===== config.mk =====
export PLATFORM = ihp-sg13g2
export DESIGN_NAME = instruction_fetch_unit
export DESIGN_NICKNAME = d
export VERILOG_FILES = /design/src/rtl/instruction_fetch_unit_pkg.sv /design/src/rtl/fetch_queue.sv /design/src/rtl/increment.sv /design/src/rtl/quick_decoder.sv /design/src/rtl/instruction_fetch_unit.sv
export SDC_FILE = /design/constraint.sdc
export NUM_CORES = 1
export LEC_CHECK = 0
export BUFFER_PORTS_ARGS = -buffer_cell sg13g2_buf_2
export CORE_AREA = 20 20 246 249
export DETAILED_ROUTE_END_ITERATION = 12
export DIE_AREA = 0 0 266 269
export HOLD_SLACK_MARGIN = 0.03
export PLACE_DENSITY = 0.74
export SLEW_MARGIN = 20
export SYNTH_ARGS = -nofsm -noshare
export SYNTH_HDL_FRONTEND = slang
export SYNTH_SLANG_ARGS = --single-unit
export TNS_END_PERCENT = 20

===== constraint.sdc =====
create_clock -name clk_i -period 10.1 [get_ports clk_i]
set_input_delay 0.505 -clock clk_i [delete_from_list [all_inputs] [get_ports clk_i]]
set_output_delay 0.505 -clock clk_i [all_outputs]
set_load 0.02 [all_outputs]

===== src/rtl/instruction_fetch_unit_pkg.sv =====
// Shared constants and types for the fetch unit: pre-decode encodings and entry widths.
package instruction_fetch_unit_pkg;
    localparam int INSTR_W = 32;
    localparam int BJ_W    = 2;
    localparam int IMM_W   = 3;
    localparam int META_W  = INSTR_W + BJ_W + IMM_W;  // entry bits beyond the PC

    // Branch/jump pre-decode op
    localparam logic [BJ_W-1:0] BRANCH_JUMP_NOP = 2'b00;
    localparam logic [BJ_W-1:0] BJ_BRANCH       = 2'b01;
    localparam logic [BJ_W-1:0] BJ_JAL          = 2'b10;
    localparam logic [BJ_W-1:0] BJ_JALR         = 2'b11;

    // Immediate format select
    localparam logic [IMM_W-1:0] IMM_SRC_NOP = 3'b000;
    localparam logic [IMM_W-1:0] IMM_SRC_I   = 3'b001;
    localparam logic [IMM_W-1:0] IMM_SRC_S   = 3'b010;
    localparam logic [IMM_W-1:0] IMM_SRC_B   = 3'b011;
    localparam logic [IMM_W-1:0] IMM_SRC_U   = 3'b100;
    localparam logic [IMM_W-1:0] IMM_SRC_J   = 3'b101;

    typedef struct packed {
        logic [BJ_W-1:0]  bj_op;
        logic [IMM_W-1:0] imm_src;
    } predecode_t;
endpackage


===== src/rtl/fetch_queue.sv =====
// Synchronous FIFO with flush; head data reads as zero when empty.
module fetch_queue #(
    parameter int WIDTH = 67,
    parameter int DEPTH = 4,
    localparam int PW = $clog2(DEPTH),
    localparam int LW = PW + 1
) (
    input  logic             clk_i,
    input  logic             rst_i,
    input  logic             flush_i,
    input  logic             push_i,
    input  logic             pop_i,
    input  logic [WIDTH-1:0] wdata_i,
    output logic [WIDTH-1:0] rdata_o,
    output logic             valid_o,
    output logic [LW-1:0]    level_o
);
    logic [WIDTH-1:0] mem_q [DEPTH];
    logic [PW-1:0]    head_q, tail_q;
    logic [LW-1:0]    level_q;
    logic             do_push, do_pop;

    // Pop on empty is ignored; push on full only when a pop frees the slot
    assign do_pop  = pop_i & (level_q != '0);
    assign do_push = push_i & ((level_q < LW'(DEPTH)) | do_pop);

    // Storage, pointers and occupancy; flush drops contents and any same-cycle push
    always_ff @(posedge clk_i or posedge rst_i) begin
        if (rst_i) begin
            for (int i = 0; i < DEPTH; i++) mem_q[i] <= '0;
            head_q  <= '0;
            tail_q  <= '0;
            level_q <= '0;
        end else if (flush_i) begin
            head_q  <= '0;
            tail_q  <= '0;
            level_q <= '0;
        end else begin
            if (do_push) begin
                mem_q[tail_q] <= wdata_i;
                tail_q        <= tail_q + PW'(1);
            end
            if (do_pop) head_q <= head_q + PW'(1);
            case ({do_push, do_pop})
                2'b10:   level_q <= level_q + LW'(1);
                2'b01:   level_q <= level_q - LW'(1);
                default: ;
            endcase
        end
    end

    assign valid_o = (level_q != '0);
    assign level_o = level_q;
    assign rdata_o = valid_o ? mem_q[head_q] : '0;
endmodule


===== src/rtl/increment.sv =====
// Unsigned +1 with wrap; carry out is dropped.
module increment #(
    parameter int DATA_WIDTH = 30
) (
    input  logic [DATA_WIDTH-1:0] in_i,
    output logic [DATA_WIDTH-1:0] out_o
);
    assign out_o = in_i + DATA_WIDTH'(1);
endmodule


===== src/rtl/quick_decoder.sv =====
// Combinational pre-decode of the RV32 major opcode (instr[6:2]).
module quick_decoder
    import instruction_fetch_unit_pkg::*;
(
    input  logic [4:0]  opcode_i,
    output predecode_t  pd_o
);
    // Map major opcode to branch/jump class and immediate format
    always_comb begin
        pd_o.bj_op   = BRANCH_JUMP_NOP;
        pd_o.imm_src = IMM_SRC_NOP;
        case (opcode_i)
            5'b11000: begin pd_o.bj_op = BJ_BRANCH; pd_o.imm_src = IMM_SRC_B; end
            5'b11011: begin pd_o.bj_op = BJ_JAL;    pd_o.imm_src = IMM_SRC_J; end
            5'b11001: begin pd_o.bj_op = BJ_JALR;   pd_o.imm_src = IMM_SRC_I; end
            5'b00000,
            5'b00100: pd_o.imm_src = IMM_SRC_I;   // load, op-imm
            5'b01000: pd_o.imm_src = IMM_SRC_S;   // store
            5'b01101,
            5'b00101: pd_o.imm_src = IMM_SRC_U;   // lui, auipc
            default:  ;
        endcase
    end
endmodule


===== src/rtl/instruction_fetch_unit.sv =====
// Fetch stage: PC generation, I-cache request, pre-decode and fetch queue.
module instruction_fetch_unit
    import instruction_fetch_unit_pkg::*;
#(
    parameter int          ADDR_WIDTH   = 32,
    parameter int          QUEUE_DEPTH  = 4,
    parameter logic [31:0] RESET_VECTOR = 32'h0000_0000,
    localparam int AW = ADDR_WIDTH - 2,
    localparam int LW = $clog2(QUEUE_DEPTH) + 1
) (
    input  logic              clk_i,
    input  logic              rst_i,
    output logic [AW-1:0]     cache_address_o,
    output logic              cache_req_o,
    input  logic [INSTR_W-1:0] cache_data_i,
    input  logic              cache_blocking_n_i,
    input  logic              stall_i,
    input  logic              branching_i,
    input  logic [AW-1:0]     branch_target_i,
    output logic              valid_o,
    output logic [AW-1:0]     pc_o,
    output logic [INSTR_W-1:0] instr_o,
    output logic [BJ_W-1:0]   branch_jump_op_o,
    output logic [IMM_W-1:0]  imm_src_o,
    output logic [LW-1:0]     level_o
);
    localparam int EW = AW + META_W;

    logic [AW-1:0] pc_q, pc_d, pc_inc;
    logic          pop, push;
    predecode_t    pd;
    logic [EW-1:0] wentry, rentry;

    assign pop         = valid_o & ~stall_i;
    assign cache_req_o = ~branching_i & ((level_o < LW'(QUEUE_DEPTH)) | pop);
    assign push        = cache_req_o & cache_blocking_n_i;

    quick_decoder u_qdec (
        .opcode_i (cache_data_i[6:2]),
        .pd_o     (pd)
    );

    increment #(.DATA_WIDTH(AW)) u_inc (
        .in_i  (pc_q),
        .out_o (pc_inc)
    );

    assign wentry = {pc_q, cache_data_i, pd.bj_op, pd.imm_src};

    fetch_queue #(.WIDTH(EW), .DEPTH(QUEUE_DEPTH)) u_fq (
        .clk_i   (clk_i),
        .rst_i   (rst_i),
        .flush_i (branching_i),
        .push_i  (push),
        .pop_i   (pop),
        .wdata_i (wentry),
        .rdata_o (rentry),
        .valid_o (valid_o),
        .level_o (level_o)
    );

    assign {pc_o, instr_o, branch_jump_op_o, imm_src_o} = rentry;

    // Next PC: redirect wins, otherwise advance only when a fetched word is accepted
    always_comb begin
        pc_d = pc_q;
        if (branching_i) pc_d = branch_target_i;
        else if (push)   pc_d = pc_inc;
    end

    // PC register
    always_ff @(posedge clk_i or posedge rst_i) begin
        if (rst_i) pc_q <= RESET_VECTOR[ADDR_WIDTH-1:2];
        else       pc_q <= pc_d;
    end

    assign cache_address_o = pc_q;
endmodule


==> results of run 1 <==
==> logic make-up after synthesis <==
group	after synthesis	synth area share [%]
buffers and inverters	120	4.93
and+or+nand+nor	236	7.92
AOI/OAI and AO/OA	82	2.91
muxes	301	25.9
DFF	305	56.9
xor gates and xnor gates	26	1.44
==> final cells by class <==
class | instances | share of cell area (%)
inverter | 12 | 0.232
multi-input combinational | 645 | 33.7
sequential | 305 | 50.2
clock inverter | 1 | 0.0183
clock buffer | 50 | 6.96
timing repair buffer | 321 | 8.86
==> state kept, by name (all words and copies together), names as in the netlist <==
| register | flops |
|---|---|
| cache_address_o | 30 |
| u_fq.mem_q | 268 |
| u_fq.level_o | 3 |
| u_fq.head_q | 2 |
| u_fq.tail_q | 2 |
==> cells in the final DEF (no fill, tap or decap), types with 18 or more instances in the layout <==
cell type | netlist | layout
mux4_1 | 67 | 67
buf_2 | 37 | 168
buf_16 | 0 | 41
nor2_1 | 18 | 18
nor2b_1 | 73 | 73
dfrbpq_1 | 305 | 305
buf_1 | 38 | 153
o21ai_1 | 67 | 67
nand2_1 | 77 | 77
mux2_1 | 230 | 230
==> report_power, final <==
group | internal (mW) | total, mW | switching (mW)
clock | 0.653 | 1.00 | 0.347
combinational | 0.290 | 0.477 | 0.187
sequential | 2.01 | 2.11 | 0.105
total | 2.95 | 3.59 | 0.638
==> worst paths after layout <==
check / startpoint / endpoint / slack, ns / cells past startpoint
hold reg to reg: u_fq.mem_q[134] / u_fq.mem_q[134] / 0.28 / 2
setup / recovery: u_fq.level_o[0] / instr_o[4] / 7.51 / 8
hold / removal: u_fq.mem_q[134] / u_fq.mem_q[134] / 0.28 / 2
setup reg to reg: u_fq.level_o[2] / u_fq.mem_q[166] / 7.96 / 8
max in group asynchronous: rst_i / u_fq.mem_q[109] / 8.11 / 8
min in group asynchronous: rst_i / u_fq.mem_q[223] / 0.50 / 2
==> worst max-delay path: cells and delay by family, from the launching register on <==
kind | cells | cell delay, ns
and+or+nand+nor | 2 | 0.44
buffers and inverters | 6 | 1.10
DFF | 1 | 0.23
==> cell usage after synthesis, drive strengths merged <==
cell type    number
or3               2
nand2b            5
a21oi             6
nor3              6
a21o              2
nor4              8
nand4            15
mux2            234
dfrbpq          305
dlygate4sd1       1
or2               3
and4              3
a22oi             7
nor2             19
inv              12
mux4             67
xnor2            14
and3              4
buf             107
nand3            15
nand2            77
o21ai            67
xor2             12
and2              6
nor2b            73
==> per-stage QoR <==
| step | instances | setup WS, ns |
|---|---|---|
| final | 1334 | 7.51 |
| after global routing | 1334 | 7.27 |
| after CTS | 1334 | 7.47 |
| after detailed placement | 1283 | 7.60 |
| after global placement | 1283 | 7.77 |
| after floorplan | 1070 | 4.24 |
==> layer usage <==
| layer | routed length (microns) | part of all wire (%) | vias to the layer above | GRT usage (%) |
|---|---|---|---|---|
| Metal1 | - | - | 4639 | - |
| Metal2 | 24500 | 50 | 4390 | 20.4 |
| Metal3 | 23400 | 48 | 116 | 15.4 |
| Metal4 | 658 | 1.4 | 0 | 0.0417 |
| Metal5 | 0 | 0 | - | 0 |
==> run summary, run 1 <==
P_leak = 1520 nW
Slew HR = 71.4%
Avg Vias per Cell = 6.86
# rows = 59
CP Max Fanout = 8
Hold Violations, Final = 0
Worst Hold Class = reg2reg
Worst path required time = 9.60 ns
Initial antenna violation count = 0
Max Clock Skew = 0.00617 ns
Largest net degree at the start of global routing = 9
DIE WIDTH = 266 microns
Element type at the critical path end = output port
Final wirelength = 48,500 microns
Share of layout cells above drive strength 1 = 17.2%
Outcome = completed
Tap cells = 0
DRC = 0
Seq/Total Area, Yosys = 56.9%
CTS max path bufs = 3
Max Slew Vio Count = 0
Most frequent CP cell = buf_1
Max-fanout violation count = 0
Most area-consuming cells after synthesis = dfrbpq_1 57%, mux2_1 16%, mux4_1 9.7%
Synth warnings = 1
WL per Instance = 36.3 microns
Data arrival, critical path = 2.09 ns
Synthesized cell area = 26,300 sq um
Clock Latency Late Sink = 0.30 ns
Die Span Y = 269 microns
CTS H-tree lvls = 3
Multi-input logic area = 10,000 sq um
Diode count = 0
PortBufs = 168
Number of antenna-violating nets in the routed design = 0
First-pass detailed-route iteration total = 4
Mean Syn Cell Area = 24.5 sq um
Post-synth cell types = 34
Core region area = 50,300 sq um
Syn Nets = 1,137
Global route total overflow = 0
Gpl congestion = 0.537
Post-detail-place hpwl = 36,900 microns
Worst path cell trace = nor3_1, buf_1, buf_1, buf_1, buf_1, buf_1, nor2b_1, buf_2
First-pass GRT wire length = 74,400 microns
Worst ir drop on vdd = 0.00153 V
RSZ-0062 raised after global routing = no
Final core utilization = 59.1%
Fin Setup TNS = 0 ns
Pwr dens = 121 nW/um^2
Post-CTS setup buffers = 0
Total power = 3.59 mW
Crit path launch type = flop
#FFs+latches synth = 305
CTS Root Cell = buf_8
# IOs = 169
Vias in the first global route = 10,100
Layout Nets = 1,400
Critical path's slowest cell = nor3_1
Post-synthesis cell count = 1,070
Maxcap violations = 0
Tmin final = 2.59 ns
Fmax = 386 MHz
Final setup vio count = 0
Post-route cell area = 29,800 sq um
Worst hold slack = 0.283 ns
Initial DRC Count = 412
Tcrit/Tclk final = 25.7%
CTS tree = done
Clk sinks = 305
GR Util All Layers = 8.85%
CTS Buf Count = 48
Starting density of the core = 52.2%
Sequential Area = 14,900 sq um
Synth area leader = dfrbpq_1
Worst path max stage delay = 0.37 ns
Hold_buf cts = 0
CTS resizes = 0
DP Area = 27,700 sq um
Share of the synthesized area in the top cell type = 56.9%
Clk slew on worst S/H paths = 0.03 ns
Fill cells = 2,390
Die area = 71,600 sq um
Area added between synthesis and finish = 13.3%
Via count = 9,145
Measured slew at the worst slew-check pin = 0.716 ns
CP Class = reg2out
No activity file was read; power rests on OpenSTA's default activity.
==> run 2, diff against run 1 <==
--- a/config.mk
+++ b/config.mk
@@ -10,7 +10,7 @@
 export DETAILED_ROUTE_END_ITERATION = 12
 export DIE_AREA = 0 0 266 269
 export HOLD_SLACK_MARGIN = 0.03
-export PLACE_DENSITY = 0.74
+export PLACE_DENSITY = 0.77
 export SLEW_MARGIN = 20
 export SYNTH_ARGS = -nofsm -noshare
 export SYNTH_HDL_FRONTEND = slang
==> constraint.sdc (replaced) <==
create_clock -name clk_i -period 2.3 [get_ports clk_i]
set_input_delay 0.115 -clock clk_i [delete_from_list [all_inputs] [get_ports clk_i]]
set_output_delay 0.115 -clock clk_i [all_outputs]
set_load 0.02 [all_outputs]
==> run summary, run 2 (same netlist as run 1, synthesis figures left out) <==
DIE WIDTH = 266 microns (unchanged)
Core region area = 50,300 sq um (unchanged)
First-pass detailed-route iteration total = 4 (unchanged)
Max-fanout violation count = 0 (unchanged)
CTS tree = done
Clk sinks = 305 (unchanged)
Total power = 15.9 mW (+340%)
First-pass GRT wire length = 76,400 microns (+2.7%)
Maxcap violations = 0 (unchanged)
Most frequent cells in the layout = 305 x dfrbpq_1, 230 x mux2_1, 182 x buf_2
Setup crit start = u_fq.level_o[0]
Min-delay src = cache_data_i[2]
Tmin final = 1.89 ns
Avg Vias per Cell = 6.67 (-2.7%)
P_leak = 1490 nW (-2.2%)
Outcome = completed
Final wirelength = 50,100 microns (+3.3%)
Post-detail-place hpwl = 37,500 microns (+1.5%)
GR Util All Layers = 9.08% (+0.22 points)
Initial DRC Count = 463 (+12%)
PortBufs = 168 (unchanged)
Worst path required time = 2.18 ns (-7.42 ns)
Layout Nets = 1,471 (+5.1%)
RSZ-0062 raised after global routing = no
Tap cells = 0 (unchanged)
Data arrival, critical path = 1.78 ns (-0.31 ns)
CTS max path bufs = 3 (unchanged)
Multi-input logic area = 10,000 sq um (unchanged)
Tcrit/Tclk final = 82.4%
CTS Root Cell = buf_8
Hold Violations, Final = 0 (unchanged)
Die Span Y = 269 microns (unchanged)
Worst R2R End = cache_address_o[17]
CTS H-tree lvls = 3 (unchanged)
Slew HR = 74.4% (+2.9 points)
Worst R2R Setup Slack = 0.61 ns (-7.35 ns)
Crit path launch type = flop
Setup crit end = pc_o[10]
Worst reg2reg startpoint = cache_address_o[3]
Final setup vio count = 0 (unchanged)
Sequential Area = 14,900 sq um (unchanged)
Gpl congestion = 0.540 (+0.56%)
Fmax = 528 MHz
Largest net degree at the start of global routing = 9 (unchanged)
Max Slew Vio Count = 0 (unchanged)
Measured slew at the worst slew-check pin = 0.642 ns (-0.0738 ns)
Share of layout cells above drive strength 1 = 17.7% (+0.48 points)
# rows = 59 (unchanged)
Die area = 71,600 sq um (unchanged)
Starting density of the core = 52.2% (unchanged)
WL per Instance = 35.7 microns (-1.9%)
Max reg flops = 268 (unchanged)
Via count = 9,373 (+2.5%)
Clk slew on worst S/H paths = 0.03 ns (about the same)
Initial antenna violation count = 0 (unchanged)
Worst path cell trace = nor3_1, buf_2, buf_1, nor2b_1, buf_2
CP Max Fanout = 8 (unchanged)
Vias in the first global route = 10,200 (+1.6%)
Element type at the critical path end = output port
Global route total overflow = 0 (unchanged)
Area added between synthesis and finish = 17.5%
Commonest non-fill, non-tap cell in the layout = dfrbpq_1
DRC = 0 (unchanged)
Critical path's slowest cell = nor3_1
# IOs = 169 (unchanged)
Diode count = 0 (unchanged)
Max Clock Skew = 0.00686 ns (+0.000690 ns)
Worst Hold Class = in2reg
Top reg by flops = u_fq.mem_q
Most frequent CP cell = buf_2
Worst ir drop on vdd = 0.0170 V (+1000%)
Worst path max stage delay = 0.53 ns (+0.16 ns)
Number of antenna-violating nets in the routed design = 0 (unchanged)
Fill cells = 2,251 (-5.8%)
Clock Latency Late Sink = 0.30 ns (about the same)
Pwr dens = 514 nW/um^2 (+330%)
Worst reg2reg path depth = 5 (-3)
Fin Setup TNS = 0 ns (unchanged)
CTS Buf Count = 48 (unchanged)
CP Class = reg2out
run 2: cell count changes in the layout (fill, tap and decap cells not counted), sizes merged:
cell	previous run	this run
dlygate4sd3	0	58
buf	371	384
run 2: final cells by class:
type	instances	share of cell area [%]
clock inverter	1	0.0176
multi-input combinational	645	32.5
sequential	305	48.4
clock buffer	50	6.71
timing repair buffer	392	12.1
inverter	12	0.241
run 2: worst min-delay path by stage:
stage	end	slack, ns	depth (start not counted)
5_1_grt	u_fq.mem_q[74]	0.06	2
4_1_cts	cache_address_o[27]	0.03	3
6_report	u_fq.mem_q[7]	0.08	2
3_3_place_gp	u_fq.mem_q[196]	0.27	2
2_1_floorplan	cache_address_o[7]	0.21	2
3_5_place_dp	u_fq.mem_q[131]	0.28	2
run 2: worst max-delay path: cells and delay by family, from the launching register on:
kind | cells | cell delay (ns)
and+or+nand+nor | 2 | 0.63
DFF | 1 | 0.24
buffers and inverters | 3 | 0.61
run 2: metal layers:
metal | up-vias | wire length (microns) | GRT usage, % | part of all wire [%]
Metal1 | 4793 | - | - | -
Metal2 | 4476 | 26800 | 22.2 | 54
Metal3 | 104 | 22700 | 14.7 | 45
Metal4 | 0 | 591 | 0 | 1.2
Metal5 | - | 0 | 0 | 0
run 2: per-stage QoR:
step	hold WS [ns]	area [sq um]	worst slack (ns)	cells	util, %
after global placement	0.271	27800	0.718	1296	55.3
after CTS	0.0336	30900	0.408	1404	61.3
after global routing	0.0555	30900	0.256	1405	61.4
after detailed placement	0.277	27800	0.648	1296	55.3
after floorplan	0.214	26300	0.648	1070	-
final	0.0846	30900	0.405	1405	61.4
run 2: what timing repair did:
action / 4_1_cts / 5_1_grt
hold buffers: 57 / 1
setup buffers: 0 / 0
hold endpoints to repair: 135 / 1
resized for setup: 0 / 0
run 2: report_power, final:
group	total, mW	switching, mW	internal (mW)
combinational	2.18	0.847	1.34
clock	4.39	1.52	2.87
sequential	9.28	0.461	8.82
total	15.9	2.83	13.0
==> run 3, diff against run 2 <==
--- a/config.mk
+++ b/config.mk
@@ -10,7 +10,7 @@
 export DETAILED_ROUTE_END_ITERATION = 12
 export DIE_AREA = 0 0 266 269
 export HOLD_SLACK_MARGIN = 0.03
-export PLACE_DENSITY = 0.77
+export PLACE_DENSITY = 0.74
 export SLEW_MARGIN = 20
 export SYNTH_ARGS = -nofsm -noshare
 export SYNTH_HDL_FRONTEND = slang
==> constraint.sdc (replaced) <==
create_clock -name clk_i -period 2 [get_ports clk_i]
set_input_delay 0.1 -clock clk_i [delete_from_list [all_inputs] [get_ports clk_i]]
set_output_delay 0.1 -clock clk_i [all_outputs]
set_load 0.02 [all_outputs]
==> run summary, run 3 (same netlist as run 1, synthesis figures left out) <==
Outcome = completed
Vias in the first global route = 10,300 (+0.89%)
Fin Setup TNS = 0 ns (unchanged)
Max-fanout violation count = 0 (unchanged)
First-pass detailed-route iteration total = 6 (+2)
Clk slew on worst S/H paths = 0.03 ns (about the same)
P_leak = 1470 nW (-1.1%)
Worst path max stage delay = 0.57 ns (+0.04 ns)
CP Class = reg2reg
Gpl congestion = 0.540 (unchanged)
Pwr dens = 587 nW/um^2 (+14%)
# IOs = 169 (unchanged)
Layout Nets = 1,486 (+1.0%)
Setup Slack @ Placement = 0.245 ns (-0.403 ns)
Max reg flops = 268 (unchanged)
WL per Instance = 34.5 microns (-3.2%)
Via count = 9,378 (+0.053%)
Worst path required time = 2.19 ns (about the same)
Hold Violations, Final = 0 (unchanged)
# rows = 59 (unchanged)
Placed cells = 1,308 (+0.93%)
DP Area = 28,000 sq um (+0.46%)
Post-route cell area = 31,000 sq um (+0.57%)
Post-detail-place hpwl = 36,800 microns (-1.7%)
Clk sinks = 305 (unchanged)
CTS H-tree lvls = 3 (unchanged)
Initial DRC Count = 428 (-7.6%)
Element type at the critical path end = flop
PortBufs = 168 (unchanged)
Top reg by flops = u_fq.mem_q
Core region area = 50,300 sq um (unchanged)
Most frequent cells in the layout = 305 x dfrbpq_1, 230 x mux2_1, 188 x buf_2
CTS Root Cell = buf_8
Layout Cells excl Fill = 1,420 (+1.1%)
Slew HR = 74.1% (-0.31 points)
Routed length on Metal4 = 803 microns (+36%)
Tcrit/Tclk final = 90.6%
Number of antenna-violating nets in the routed design = 0 (unchanged)
DR WL Metal3 = 23,100 microns (+1.7%)
Max Slew Vio Count = 0 (unchanged)
Worst ir drop on vdd = 0.00364 V (-79%)
Worst R2R Setup Slack = 0.19 ns (-0.42 ns)
Worst Hold Class = in2async
Maxcap violations = 0 (unchanged)
Commonest non-fill, non-tap cell in the layout = dfrbpq_1
Crit path launch type = flop
CTS max path bufs = 3 (unchanged)
Global route total overflow = 0 (unchanged)
Initial antenna violation count = 0 (unchanged)
Area added between synthesis and finish = 18.2%
Largest net degree at the start of global routing = 9 (unchanged)
Measured slew at the worst slew-check pin = 0.650 ns (+0.00768 ns)
Critical path's slowest cell = nand4_1
Clock Latency Late Sink = 0.31 ns (about the same)
Fmax = 552 MHz
Share of layout cells above drive strength 1 = 18.2% (+0.52 points)
Die area = 71,600 sq um (unchanged)
Metal2 wire length = 25,100 microns (-6.4%)
Diode count = 0 (unchanged)
First-pass GRT wire length = 75,300 microns (-1.4%)
Final wirelength = 49,000 microns (-2.2%)
CP Max Fanout = 8 (unchanged)
Die Span Y = 269 microns (unchanged)
Max Clock Skew = 0.00832 ns (+0.00146 ns)
Total power = 18.2 mW (+15%)
RSZ-0062 raised after global routing = no
Avg Vias per Cell = 6.60 (-1.0%)
Starting density of the core = 52.2% (unchanged)
Tmin final = 1.81 ns
DIE WIDTH = 266 microns (unchanged)
Worst path cell trace = and2_1, nor2_2, nand4_1, buf_4, buf_2, mux2_1
CTS tree = done
CTS Buf Count = 48 (unchanged)
Data arrival, critical path = 2.00 ns (+0.22 ns)
Tap cells = 0 (unchanged)
Final setup vio count = 0 (unchanged)
DRC = 0 (unchanged)
PnR worst setup slack = 0.187 ns (-0.218 ns)
GR Util All Layers = 8.95% (-0.12 points)
[run 3: final cells by class]
cell class | instances | area, sq um
clock buffer | 50 | 2070
clock inverter | 1 | 5.44
fill | 2281 | 19300
inverter | 12 | 74.4
multi-input combinational | 645 | 10000
sequential | 305 | 14900
timing repair buffer | 407 | 3920
[run 3: through the flow]
stage / hold slack, ns / utilization (%)
final: 0.0461 / 61.7
after global routing: 0.0318 / 61.7
after CTS: 0.0380 / 61.7
after detailed placement: 0.269 / 55.6
after global placement: 0.269 / 55.6
after floorplan: 0.199 / -
[run 3: layer usage]
metal | global-route usage, % | vias up | share of wire [%]
Metal5 | 0 | - | 0
Metal4 | 0.119 | 0 | 1.6
Metal3 | 15.2 | 130 | 47
Metal2 | 21.0 | 4430 | 51
Metal1 | - | 4818 | -
[run 3: power by group]
group / switching [mW] / internal, mW / total, mW
Sequential: 0.517 / 10.1 / 10.7
Clock: 1.75 / 3.30 / 5.05
Combinational: 0.970 / 1.54 / 2.51
Total: 3.23 / 15.0 / 18.2
[run 3: what timing repair did]
action | 4_1_cts | 5_1_grt
setup buffers | 0 | 0
gates resized for setup | 0 | 0
hold endpoints to repair | 153 | 0
hold buffers | 61 | 0
[run 3: final timing paths]
path,from,end,depth (start not counted)
max reg2reg,u_fq.level_o[2],u_fq.mem_q[46],6
max in group asynchronous,rst_i,u_fq.mem_q[190],5
max,u_fq.level_o[2],u_fq.mem_q[46],6
min reg2reg,u_fq.mem_q[135],u_fq.mem_q[135],2
min in group clk_i,branch_target_i[24],cache_address_o[24],3
min,rst_i,u_fq.mem_q[172],2
[run 3: worst max-delay path: cells and delay by family (launching register included)]
family / cells / cell delay [ns]
buf+inv: 2 / 0.40
flops: 1 / 0.24
mux: 1 / 0.16
simple gates: 3 / 0.89
